$ cat src/rtl/branch_predictor.sv
// Branch predictor: direct-mapped BTB with 2-bit saturating counters,
// combinational fetch lookup, execute-stage resolution/update, and
// saturating statistics counters for branches and mispredicts.
module branch_predictor #(
  parameter int ENTRIES = 16
) (
  input  logic        clk,
  input  logic        rst,
  input  logic [31:0] PCF,
  output logic        PredTakenF,
  output logic [31:0] NextPCF,
  input  logic        ValidE,
  input  logic        BranchE,
  input  logic        JumpE,
  input  logic        JalrE,
  input  logic        TakenE,
  input  logic [31:0] PCE,
  input  logic [31:0] TargetE,
  input  logic        PredTakenE,
  input  logic [31:0] PredTargetE,
  output logic        MispredictE,
  output logic [31:0] RedirectPCE,
  output logic [15:0] BranchCnt,
  output logic [15:0] MispredCnt
);

  localparam int IDX_W = $clog2(ENTRIES);
  localparam int TAG_W = 30 - IDX_W;

  logic [ENTRIES-1:0] validq;
  logic [ENTRIES-1:0] jmpq;
  logic [TAG_W-1:0]   tagq    [ENTRIES];
  logic [31:0]        targetq [ENTRIES];
  logic [1:0]         ctrq    [ENTRIES];

  logic [IDX_W-1:0] idxF;
  logic [IDX_W-1:0] idxE;
  logic [TAG_W-1:0] tagF;
  logic [TAG_W-1:0] tagE;
  logic             hitF;
  logic             hitE;
  logic             doUpdate;
  logic             unusedPcBits;

  assign idxF = PCF[2 +: IDX_W];
  assign tagF = PCF[31:2+IDX_W];
  assign idxE = PCE[2 +: IDX_W];
  assign tagE = PCE[31:2+IDX_W];
  assign unusedPcBits = ^{PCF[1:0], PCE[1:0]};

  // Fetch lookup reads registered table state, so a same-cycle update is seen only next cycle
  always_comb begin
    hitF       = validq[idxF] && (tagq[idxF] == tagF);
    PredTakenF = hitF && (jmpq[idxF] || ctrq[idxF][1]);
    NextPCF    = PredTakenF ? targetq[idxF] : PCF + 32'd4;
  end

  // Execute-stage resolution: flush request and corrected fetch address
  always_comb begin
    hitE        = validq[idxE] && (tagq[idxE] == tagE);
    doUpdate    = ValidE && (BranchE || JumpE) && !JalrE;
    MispredictE = ValidE && ((TakenE != PredTakenE) ||
                             (TakenE && PredTakenE && (PredTargetE != TargetE)));
    RedirectPCE = TakenE ? TargetE : PCE + 32'd4;
  end

  // Table update: train on hit, allocate only on a taken miss; JALR never touches the table
  always_ff @(posedge clk) begin
    if (rst) begin
      validq <= '0;
      jmpq   <= '0;
      for (int i = 0; i < ENTRIES; i++) begin
        tagq[i]    <= '0;
        targetq[i] <= '0;
        ctrq[i]    <= 2'b01;
      end
    end else if (doUpdate) begin
      if (hitE) begin
        if (JumpE) begin
          targetq[idxE] <= TargetE;
        end else begin
          if (TakenE) begin
            targetq[idxE] <= TargetE;
            if (ctrq[idxE] != 2'b11) ctrq[idxE] <= ctrq[idxE] + 2'b01;
          end else begin
            if (ctrq[idxE] != 2'b00) ctrq[idxE] <= ctrq[idxE] - 2'b01;
          end
        end
      end else if (TakenE) begin
        validq[idxE]  <= 1'b1;
        tagq[idxE]    <= tagE;
        targetq[idxE] <= TargetE;
        jmpq[idxE]    <= JumpE;
        ctrq[idxE]    <= 2'b10;
      end
    end
  end

  // Saturating statistics counters
  always_ff @(posedge clk) begin
    if (rst) begin
      BranchCnt  <= '0;
      MispredCnt <= '0;
    end else begin
      if (ValidE && BranchE && (BranchCnt != 16'hFFFF)) BranchCnt <= BranchCnt + 16'd1;
      if (MispredictE && (MispredCnt != 16'hFFFF)) MispredCnt <= MispredCnt + 16'd1;
    end
  end

endmodule

$ cat config.mk
export PLATFORM = ihp-sg13g2
export DESIGN_NAME = branch_predictor
export DESIGN_NICKNAME = d
export VERILOG_FILES = /design/src/rtl/branch_predictor.sv
export SDC_FILE = /design/constraint.sdc
export NUM_CORES = 2
export LEC_CHECK = 0
export CAP_MARGIN = 0
export CORE_UTILIZATION = 31
export CTS_BUF_LIST = sg13g2_buf_8
export CTS_CLUSTER_DIAMETER = 200
export CTS_CLUSTER_SIZE = 8
export DETAILED_ROUTE_END_ITERATION = 7
export DONT_BUFFER_PORTS = 1
export PLACE_DENSITY = 0.49
export SLEW_MARGIN = 20
export SYNTH_ARGS = -nofsm -noshare
export SYNTH_HDL_FRONTEND = slang
export SYNTH_SLANG_ARGS = --single-unit
export TNS_END_PERCENT = 1
$ cat constraint.sdc
create_clock -name clk -period 2.9 [get_ports clk]
set_input_delay 0.29 -clock clk [delete_from_list [all_inputs] [get_ports clk]]
set_output_delay 0.29 -clock clk [all_outputs]
set_load 0.02 [all_outputs]
$ cat ihp-sg13g2_excerpts/config.mk
# From ihp-sg13g2/config.mk (excerpt)
# The design's config.mk overrides what is set with ?=.
export DONT_USE_CELLS += \
sg13g2_lgcp_1 \
sg13g2_sighold \
sg13g2_slgcp_1 \
sg13g2_dfrbp_2
export IO_PLACER_V ?= Metal2
export IO_PLACER_H ?= Metal3
export CORE_MARGIN ?= 17.5
export PLACE_DENSITY ?= 0.65
export MIN_ROUTING_LAYER    ?= Metal2
export MAX_ROUTING_LAYER    ?= Metal5
$ cat ihp-sg13g2_excerpts/tech.lef
# From ihp-sg13g2/lef/sg13g2_tech.lef (excerpt)
LAYER Metal2
  TYPE ROUTING ;
  DIRECTION VERTICAL ;
  PITCH 0.48 ;
  WIDTH 0.20 ;
END Metal2
LAYER Metal3
  TYPE ROUTING ;
  DIRECTION HORIZONTAL ;
  PITCH 0.42 ;
  WIDTH 0.20 ;
END Metal3
LAYER Metal4
  TYPE ROUTING ;
  DIRECTION VERTICAL ;
  PITCH 0.48 ;
  WIDTH 0.20 ;
END Metal4
LAYER Metal5
  TYPE ROUTING ;
  DIRECTION HORIZONTAL ;
  PITCH 0.42 ;
  WIDTH 0.20 ;
END Metal5
# From ihp-sg13g2/lef/sg13g2_stdcell.lef (excerpt)
SITE CoreSite
  CLASS CORE ;
  SIZE 0.48 BY 3.78 ;
END CoreSite
$ cat ihp-sg13g2_excerpts/setRC.tcl
# From ihp-sg13g2/setRC.tcl (excerpt)
# kohm/um and pF/um, for estimates until the routed wires are extracted.
set_layer_rc -layer Metal2 -resistance 2.53519E-03 -capacitance 1.69121E-04
set_layer_rc -layer Metal3 -resistance 1.54329E-03 -capacitance 1.82832E-04
set_layer_rc -layer Metal4 -resistance 6.31424E-04 -capacitance 1.66454E-04
set_layer_rc -layer Metal5 -resistance 6.84051E-04 -capacitance 8.57431E-05
set_wire_rc -signal -resistance 2.07259E-03 -capacitance 1.73072E-04
set_wire_rc -clock -resistance 2.48603E-03 -capacitance 1.44812E-04
$ cat ihp-sg13g2_excerpts/cells.lib
/* Parts of the Liberty data used for synthesis and timing (excerpt, values as in the source). It
   holds, for a selection of cell families, the type with the most instances after synthesis. Some
   cells of the worst setup path after synthesis are included. Delay tables are given for some arcs
   of that path. Of an arc's conditions, only those that set its delay on the path are kept. Other
   cells, attributes and tables are omitted. */
/* ihp-sg13g2/lib/sg13g2_stdcell_typ_1p20V_25C.lib */
library (sg13g2_stdcell_typ_1p20V_25C) {
  delay_model : table_lookup;
  capacitive_load_unit (1,pf);
  leakage_power_unit : "1pW";
  time_unit : "1ns";
  voltage_unit : "1V";
  nom_temperature : 25;
  nom_voltage : 1.2;
  operating_conditions (sg13g2_stdcell_typ_1p20V_25C) {
    process : 1;
    temperature : 25;
    voltage : 1.2;
  }
  lu_table_template (TIMING_DELAY_7x7ds1) {
    variable_1 : input_net_transition;
    variable_2 : total_output_net_capacitance;
  }
  cell (sg13g2_buf_8) {
    area : 23.5872;
    pin (X) {
      direction : "output";
      function : "A";
      timing () {
        related_pin : "A";
        timing_sense : positive_unate;
        timing_type : combinational;
        cell_rise (TIMING_DELAY_7x7ds1) {
          index_1 ("0.0186, 0.0966, 0.174, 0.3294, 0.6408, 1.263, 2.5074");
          index_2 ("0.001, 0.1872, 0.312, 0.5184, 0.864, 1.44, 2.4");
          values ( \
            "0.0558704, 0.128711, 0.172578, 0.244419, 0.365035, 0.565099, 0.898737", \
            "0.0936785, 0.167695, 0.211413, 0.283443, 0.403843, 0.604508, 0.938082", \
            "0.118276, 0.194256, 0.23788, 0.309986, 0.430223, 0.630608, 0.964049", \
            "0.153844, 0.234287, 0.277558, 0.348997, 0.468887, 0.668695, 1.00243", \
            "0.202884, 0.292883, 0.335451, 0.406911, 0.526009, 0.725633, 1.05896", \
            "0.269509, 0.377137, 0.419155, 0.489546, 0.608051, 0.806617, 1.13888", \
            "0.359444, 0.487487, 0.536873, 0.606497, 0.725066, 0.923544, 1.25452" \
          );
        }
      }
    }
    pin (A) {
      direction : "input";
      capacitance : 0.00856578;
    }
  }
  cell (sg13g2_dfrbpq_1) {
    area : 48.9888;
    cell_leakage_power : 510.516;
    pin (Q) {
      direction : "output";
      function : "IQ";
    }
    pin (CLK) {
      direction : "input";
      capacitance : 0.00276968;
    }
    pin (D) {
      direction : "input";
      capacitance : 0.00141962;
    }
    pin (RESET_B) {
      direction : "input";
      capacitance : 0.00508666;
    }
    ff (IQ,IQN) {
      clear : "RESET_B'";
      clocked_on : "CLK";
      next_state : "D";
    }
  }
  cell (sg13g2_mux2_1) {
    area : 18.144;
    cell_leakage_power : 246.339;
    pin (X) {
      direction : "output";
      function : "(!S*A0)+(S*A1)";
    }
    pin (A0) {
      direction : "input";
      capacitance : 0.00278055;
    }
    pin (A1) {
      direction : "input";
      capacitance : 0.00288461;
    }
    pin (S) {
      direction : "input";
      capacitance : 0.00505031;
    }
  }
  cell (sg13g2_nor2b_1) {
    area : 9.072;
    cell_leakage_power : 130.258;
    pin (Y) {
      direction : "output";
      function : "!(A+!B_N)";
    }
    pin (A) {
      direction : "input";
      capacitance : 0.00292348;
    }
    pin (B_N) {
      direction : "input";
      capacitance : 0.00226593;
    }
  }
  cell (sg13g2_xor2_1) {
    area : 14.5152;
    pin (X) {
      direction : "output";
      function : "(A^B)";
      timing () {
        related_pin : "B";
        timing_sense : positive_unate;
        timing_type : combinational;
        when : "!A";
        cell_fall (TIMING_DELAY_7x7ds1) {
          index_1 ("0.0186, 0.0966, 0.174, 0.3294, 0.6408, 1.263, 2.5074");
          index_2 ("0.001, 0.0234, 0.039, 0.0648, 0.108, 0.18, 0.3");
          values ( \
            "0.0809645, 0.141876, 0.177067, 0.234528, 0.330408, 0.490294, 0.756544", \
            "0.112178, 0.174534, 0.210026, 0.267472, 0.363279, 0.522967, 0.78912", \
            "0.133433, 0.197358, 0.233275, 0.290774, 0.386687, 0.546587, 0.812502", \
            "0.163567, 0.230612, 0.266597, 0.324382, 0.420676, 0.5805, 0.846538", \
            "0.203263, 0.277128, 0.313833, 0.37142, 0.467291, 0.6271, 0.893498", \
            "0.253888, 0.337879, 0.376417, 0.43392, 0.530161, 0.689753, 0.955462", \
            "0.313236, 0.417072, 0.460775, 0.52154, 0.618794, 0.779204, 1.04564" \
          );
        }
      }
    }
    pin (A) {
      direction : "input";
      capacitance : 0.00574527;
    }
    pin (B) {
      direction : "input";
      capacitance : 0.00513561;
    }
  }
}
# [Word-level counts from Yosys, hierarchy flattened]
# Memories as Yosys holds them, arrays and structs flattened.
# Cells that the tools add are included.
[totals] regBits=64 mem_bits_rw=960 inputBits=136 mem_count=3
[op_classes] add_sub_neg=6 n_lt_le_gt_ge=3 n_eq_ne=7 muxes=55 bitwise_logic=6 n_reduce_logical=21
[memory_table] name="targetq" words=16 word_bits=32 rd=1 rd_ports_with_merged_regs=0 wr=16 line="33" rtl="logic [31:0] targetq [ENTRIES];"
[memory_table] name="tagq" words=16 word_bits=26 rd=2 rd_ports_with_merged_regs=0 wr=16 line="32" rtl="logic [TAG_W-1:0] tagq [ENTRIES];"
[memory_table] name="ctrq" words=16 word_bits=2 rd=2 rd_ports_with_merged_regs=0 wr=16 line="34" rtl="logic [1:0] ctrq [ENTRIES];"
[op_table] operator="2-to-1 mux 32 bit" n=5
[op_table] operator="adder 32 x 3 -> 32 bit, second input constant" n=2
[op_table] operator="equality test 26 bit" n=2
[op_table] operator="2-to-1 mux 1 bit" n=38
[op_table] operator="adder 16 x 1 -> 16 bit, second input constant" n=2
[op_table] operator="inequality test 16 bit, second input constant" n=2
[op_table] operator="inequality test 32 bit" n=1
[op_table] operator="OR reduction 32 bit" n=1
[op_table] operator="2-to-1 mux 26 bit" n=1
[op_table] operator="OR reduction 26 bit" n=1
[op_table] operator="bitwise mux 16 bit" n=1
[op_table] operator="bitwise OR 16 bit" n=1
[op_table] operator="binary-select mux 1 bit (select 4 bit)" n=3
[op_table] operator="logical AND 1 bit" n=12
[op_table] operator="2-to-1 mux 4 bit" n=3
[op_table] operator="less-than comparator 4 x 5 -> 1 bit, second input constant" n=2
[op_table] operator="2-to-1 mux 2 bit" n=3
[op_table] operator="demux 1 bit (select 4 bit)" n=1
[op_table] operator="greater-or-equal comparator 4 x 1 -> 1 bit, second input constant" n=1
[op_table] operator="bitwise OR 1 bit" n=4
[op_table] operator="logical OR 1 bit" n=3
[op_table] operator="AND reduction 3 bit" n=1
[op_table] operator="adder 2 x 1 -> 2 bit, second input constant" n=1
[op_table] operator="inequality test 2 bit, second input constant" n=1
[op_table] operator="other kinds (6)" n=6

# [Depth between registers and ports, before layout]
# An unclocked memory read counts as a cell.
[logic_depth] ltp_word=13 depth_mapped=19

# [Least setup slack after synthesis]
# No wires, ideal clock.
[synth_path] kind="input to output" from="in PCE[3]" to="out RedirectPCE[31]" t_arrival_ns=2.443 required_ns=2.610 slack_ns=0.167 stages=18 n_path_buf=8 path_cell_list="buf_16 > buf_16 > buf_16 > and4_1 > buf_8 > and4_1 > buf_8 > and4_1 > buf_2 > nand4_1 > buf_4 > nor4_2 > nand4_1 > buf_4 > nor3_2 > nand4_1 > xor2_1 > o21ai_1"
[synth_between] elab_chain_cells=2
[synth_lines] item="start: declaration" line="17" rtl="input logic [31:0] PCE,"
[synth_lines] item="adder 32 x 3 -> 32 bit" line="64" rtl="RedirectPCE = TakenE ? TargetE : PCE + 32'd4;"
[synth_lines] item="2-to-1 mux 32 bit" line="64"
[synth_lines] item="end: declaration" line="22" rtl="output logic [31:0] RedirectPCE,"
# Every way passes these cells.

# [Final worst setup path]
[layout_path] from="in PCF[2]" to="out NextPCF[17]"
[layout_between] elab_chain_cells=5 elab_cells_between_ends=13 classes_between="add/sub: 1; eq/ne: 1; mux: 5; reduce/logical: 3; memory: 3"
[layout_lines] item="start: declaration" line="9" rtl="input logic [31:0] PCF,"
[layout_lines] item="memory (16 x 26 bit), or another cell as far along"
[layout_lines] item="equality test 26 bit, or another cell as far along" line="53" rtl="hitF = validq[idxF] && (tagq[idxF] == tagF);"
[layout_lines] item="logical AND 1 bit or logical OR 1 bit (tied branches)" line="53, 54"
[layout_lines] item="logical AND 1 bit" line="54" rtl="PredTakenF = hitF && (jmpq[idxF] || ctrq[idxF][1]);"
[layout_lines] item="2-to-1 mux 32 bit *" line="55" rtl="NextPCF = PredTakenF ? targetq[idxF] : PCF + 32'd4;"
[layout_lines] item="end: declaration" line="11" rtl="output logic [31:0] NextPCF,"
# Mark *: on every way between the ends. The rest lies on a longest branch, timed or not. The select of a mux whose other input is x is not followed.

# [Use of the excerpt's cells after synthesis]
[synth_cells_by_type] lib_cell="dfrbpq_1" n=1024 area_um2=50164.5
[synth_cells_by_type] lib_cell="mux2_1" n=658 area_um2=11938.8
[synth_cells_by_type] lib_cell="nor2b_1" n=544 area_um2=4935.2
[synth_cells_by_type] lib_cell="xor2_1" n=51 area_um2=740.3
[synth_cells_by_type] lib_cell="buf_8" n=40 area_um2=943.5
[synth_cells_by_type] lib_cell="types not in the excerpt (29)" n=3034 area_um2=38334.1
[synth_cells_by_type] lib_cell="total" n=5351 area_um2=107056.3

# [Cell delays on the worst setup path before layout]
# No wires, ideal clock.
[synth_path_start] kind="input to output" port_arrival_ns=0.2900
[synth_path_arcs] lib_cell="buf_16" arc="A to X" edge_in_out="rise to rise" input_slew_ns=0.0000 fanout=6 load_pF=0.0488 cell_delay_ns=0.0564
[synth_path_arcs] lib_cell="buf_16" arc="A to X" edge_in_out="rise to rise" input_slew_ns=0.0252 fanout=10 load_pF=0.0797 cell_delay_ns=0.0748
[synth_path_arcs] lib_cell="buf_16" arc="A to X" edge_in_out="rise to rise" input_slew_ns=0.0339 fanout=10 load_pF=0.0556 cell_delay_ns=0.0742
[synth_path_arcs] lib_cell="and4_1" arc="D to X" edge_in_out="rise to rise" input_slew_ns=0.0284 fanout=1 load_pF=0.0087 cell_delay_ns=0.1717
[synth_path_arcs] lib_cell="buf_8" arc="A to X" edge_in_out="rise to rise" input_slew_ns=0.0608 fanout=6 load_pF=0.0203 cell_delay_ns=0.0839
[synth_path_arcs] lib_cell="and4_1" arc="D to X" edge_in_out="rise to rise" input_slew_ns=0.0256 fanout=1 load_pF=0.0087 cell_delay_ns=0.1707
[synth_path_arcs] lib_cell="buf_8" arc="A to X" edge_in_out="rise to rise" input_slew_ns=0.0608 fanout=3 load_pF=0.0102 cell_delay_ns=0.0800
[synth_path_arcs] lib_cell="and4_1" arc="D to X" edge_in_out="rise to rise" input_slew_ns=0.0208 fanout=1 load_pF=0.0027 cell_delay_ns=0.1466
[synth_path_arcs] lib_cell="buf_2" arc="A to X" edge_in_out="rise to rise" input_slew_ns=0.0381 fanout=3 load_pF=0.0108 cell_delay_ns=0.0805
[synth_path_arcs] lib_cell="nand4_1" arc="C to Y" edge_in_out="rise to fall" input_slew_ns=0.0348 fanout=1 load_pF=0.0036 cell_delay_ns=0.1048
[synth_path_arcs] lib_cell="buf_4" arc="A to X" edge_in_out="fall to fall" input_slew_ns=0.0815 fanout=4 load_pF=0.0167 cell_delay_ns=0.1036
[synth_path_arcs] lib_cell="nor4_2" arc="B to Y" edge_in_out="fall to rise" input_slew_ns=0.0298 fanout=3 load_pF=0.0113 cell_delay_ns=0.1721
[synth_path_arcs] lib_cell="nand4_1" arc="D to Y" edge_in_out="rise to fall" input_slew_ns=0.1598 fanout=1 load_pF=0.0036 cell_delay_ns=0.1444
[synth_path_arcs] lib_cell="buf_4" arc="A to X" edge_in_out="fall to fall" input_slew_ns=0.0848 fanout=3 load_pF=0.0133 cell_delay_ns=0.1028
[synth_path_arcs] lib_cell="nor3_2" arc="C to Y" edge_in_out="fall to rise" input_slew_ns=0.0275 fanout=4 load_pF=0.0144 cell_delay_ns=0.1099
[synth_path_arcs] lib_cell="nand4_1" arc="D to Y" edge_in_out="rise to fall" input_slew_ns=0.1281 fanout=1 load_pF=0.0050 cell_delay_ns=0.1492
[synth_path_arcs] lib_cell="xor2_1" arc="B to X" edge_in_out="fall to fall" input_slew_ns=0.1002 fanout=1 load_pF=0.0032 cell_delay_ns=0.1192
[synth_path_arcs] lib_cell="o21ai_1" arc="A2 to Y" edge_in_out="fall to rise" input_slew_ns=0.0540 fanout=1 load_pF=0.0200 cell_delay_ns=0.2081
[synth_path_end] t_arrival_ns=2.4430 required_ns=2.6100 slack_ns=0.1670

==> flow_summary.json <==
{
  "p_int_uw": 24660,
  "p_leak_uw": 14.30,
  "peakVddDrop_v": 0.008910,
  "slew_headroom_pct": 72.44,
  "cp_max_fo": 8,
  "synth_area_um2": 107100,
  "grt-ovfl-total": 0,
  "vias": 43700,
  "antenna_found_initial": 13,
  "synth_seq_cells": 1024,
  "tightest_slew_ns": 0.6911,
  "hold_violations": 0,
  "drc": 0,
  "outcome": "finished, violations left",
  "sequentialPowerShare_pct": 64.7,
  "pwr-share-comb_pct": 6.3,
  "top_level_ports": 234,
  "ys_types": 34,
  "max_stage_delay_ns": 0.32,
  "r2r_slack_ns": 0.37,
  "p_sw_uw": 4917,
  "final_nets": 7061,
  "synth_warnings": 1,
  "grt_pass1_vias": 44400,
  "routed_wirelength_mm": 286.9,
  "final_common_cell": "tiehi",
  "clock_sinks": 1024,
  "grt_pass1_wl_mm": 393.2,
  "clock_latency_ns": 0.50,
  "cts.htree.levels": 5,
  "violations": "fanout limit",
  "wl_per_cell_um": 41.28,
  "cts-root-buf": "buf_8",
  "fmax_mhz": 358.1,
  "drive_gt1_share_pct": 10.03,
  "report.final.slew_viol_count": 0,
  "rsz0062_at_grt": "yes",
  "crit_family": "buffers and inverters",
  "die-area_um2": 387700,
  "fp.dieW_um": 622.7,
  "vias_per_cell": 6.287,
  "clock_power_share_pct": 29.0,
  "fin_worst_skew_ns": 0.02572,
  "final_cell_mix": "tiehi (1024), dfrbpq_1 (1017), mux2_1 (649)",
  "clock_path_buffers": 4,
  "hpwl_mm": 201.3,
  "fin_crit_sh_pct": 96.28,
  "cp-startpoint": "PCF[2]",
  "grt_usage_pct": 9.135,
  "ant_nets": 0,
  "coreArea_um2": 343900,
  "rr_worst_depth": 15,
  "cp_num_cells": 15,
  "stdcell_area_um2": 126400,
  "clk_pin_slew_ns": 0.04,
  "cts_buffers": 178,
  "dr.pass1.iters": 5,
  "slowest_stage": "mux4_1",
  "switching_share_pct": 16.62,
  "hp-class": "in -> reg",
  "worstPathCellList": "buf_8, buf_2, buf_2, mux4_1, mux4_1, xnor2_1, nand4_1, nor4_2, nand3_1, buf_8, buf_16, buf_8, nor2_1, a21oi_1, buf_2",
  "tritoncts": "built",
  "drt_iter0_markers": 2117,
  "worstSetupEndpointType": "output port",
  "required_ns": 2.61,
  "ys_seq_area_share_pct": 46.86,
  "drv_cap": 0,
  "arrival_ns": 2.50,
  "crit_path_end": "NextPCF[17]",
  "ys.flop_type": "dfrbpq_1",
  "area_delta_synth_final_pct": 18.03,
  "gp_congestion": 0.4475,
  "power.density_nw_per_um2": 234.2,
  "layout_min_cycle_time_ns": 2.792,
  "hold_depth": 1,
  "crit_path_start_kind": "primary input",
  "r2r_end": "targetq[3][25]",
  "die_height_um": 622.7,
  "portBuffers": 0,
  "start_util_pct": 31.13,
  "hold-worst-slack_ns": 0.05441,
  "regToRegStartpoint": "tagq[13][17]",
  "drv_fanout": 1,
  "report.final.setup_viol": 0,
  "grt_max_degree": 274,
  "rows": 155,
  "dpl_cell_area_um2": 118800,
  "cp_num_buf_inv": 7,
  "n_tap_cell": 0,
  "syn-instance-count": 5351,
  "worstSetupPathType": "in -> out",
  "synth.avg_cell_area_um2": 20.01
}
==> worst min path at each step <==
stage	from	endpoint	slack [ns]
floorplan	jmpq[15]	jmpq[15]	0.28
global placement	jmpq[0]	jmpq[0]	0.29
detailed placement	jmpq[2]	jmpq[2]	0.30
CTS	ValidE	BranchCnt[0]	0.002
global route	ValidE	BranchCnt[0]	0.02
finish	rst	tagq[8][1]	0.05
==> cell type report <==
class                      instances  area [um2]
fill                           21260      217600
multi-input combinational       3674       51140
sequential                      1024       50180
timing repair buffer             985       13010
tie                             1024        7432
clock buffer                     179        4222
inverter                          38       206.8
antenna                           24       130.6
clock inverter                     3       29.03
==> metrics by stage <==
stage	utilization, %	TNS (ns)	total power (uW)	std cells	setup slack, ns
6_report	36.74	0	29590	6951	0.1078
3_3_place_gp	34.19	-411.78	20940	6364	-1.050
5_1_grt	36.71	-50.59	30420	6936	-0.5305
2_1_floorplan	-	0	20810	6374	0.1670
3_5_place_dp	34.53	-503.73	20970	6526	-1.178
4_1_cts	36.17	-4.726	29640	6801	-0.1949
==> synth_stat cells, types with 9 or more instances <==
library cell / n / area, um2
a21oi_1: 478 / 4336
a22oi_1: 14 / 151.9
and2_1: 26 / 235.9
and4_1: 17 / 246.8
buf_1: 394 / 2859
buf_2: 116 / 1052
buf_4: 61 / 885.4
buf_8: 40 / 943.5
dfrbpq_1: 1024 / 50160
inv_1: 38 / 206.8
mux2_1: 658 / 11940
mux4_1: 394 / 15010
nand2_1: 527 / 3825
nand2b_1: 458 / 4155
nand3_1: 41 / 372.0
nand4_1: 38 / 413.7
nor2_1: 128 / 929.0
nor2b_1: 544 / 4935
nor3_1: 45 / 408.2
nor4_1: 9 / 97.98
o21ai_1: 82 / 743.9
or2_1: 21 / 190.5
xnor2_1: 110 / 1597
xor2_1: 51 / 740.3
==> cells by family (layout without fill, tap and decap cells) <==
group | Yosys count | after routing | share of synthesized area [%]
compound gates | 584 | 584 | 5.016
xor+xnor | 161 | 161 | 2.183
buf+inv | 652 | 1205 | 5.683
flops | 1024 | 1024 | 46.86
mux | 1052 | 1052 | 25.17
other cells | 1 | 1048 | 0.006779
simple gates | 1877 | 1877 | 15.08
==> worst register-to-register path, stage by stage (launching register included) <==
cell	delay (ns)
dfrbpq_1	0.20
mux2_1	0.13
mux4_1	0.21
xor2_1	0.11
buf_4	0.09
or4_1	0.19
a21o_1	0.13
or4_1	0.22
nor4_2	0.16
buf_8	0.13
a21oi_2	0.10
buf_8	0.11
nor4_2	0.17
buf_4	0.20
buf_16	0.10
mux2_1	0.16
==> power groups by stage <==
stage | Clock, uW | Combinational (uW) | Sequential, uW
after global placement | 0 | 1590 | 19400
after CTS | 8670 | 1820 | 19100
after floorplan | 0 | 1470 | 19300
after detailed placement | 0 | 1610 | 19400
after global routing | 9240 | 2050 | 19100
final | 8580 | 1860 | 19100
==> state kept, by name, indices dropped and copies added, names as in the netlist <==
| name | cells |
|---|---|
| targetq | 512 |
| tagq | 416 |
| ctrq | 32 |
| BranchCnt | 16 |
| MispredCnt | 16 |
| jmpq | 16 |
| validq | 16 |
==> layer usage <==
layer / track usage (%) / vias to the layer above / wire length (um)
Metal5: 0 / - / 166
Metal4: 0.1478 / 24 / 7288
Metal3: 15.21 / 743 / 130800
Metal2: 21.70 / 21040 / 148700
Metal1: - / 21890 / -
==> what timing repair did <==
| action | CTS | global route |
|---|---|---|
| setup buffers | 35 | 3 |
| endpoints found under the hold margin | 975 | 0 |
| gates resized for setup | 33 | 142 |
| endpoints found under the setup margin | 67 | 942 |
| pin swaps | 17 | 38 |
| hold buffers | 62 | 0 |
| gates cloned | 0 | 0 |
No activity file was read; power rests on OpenSTA's default activity.
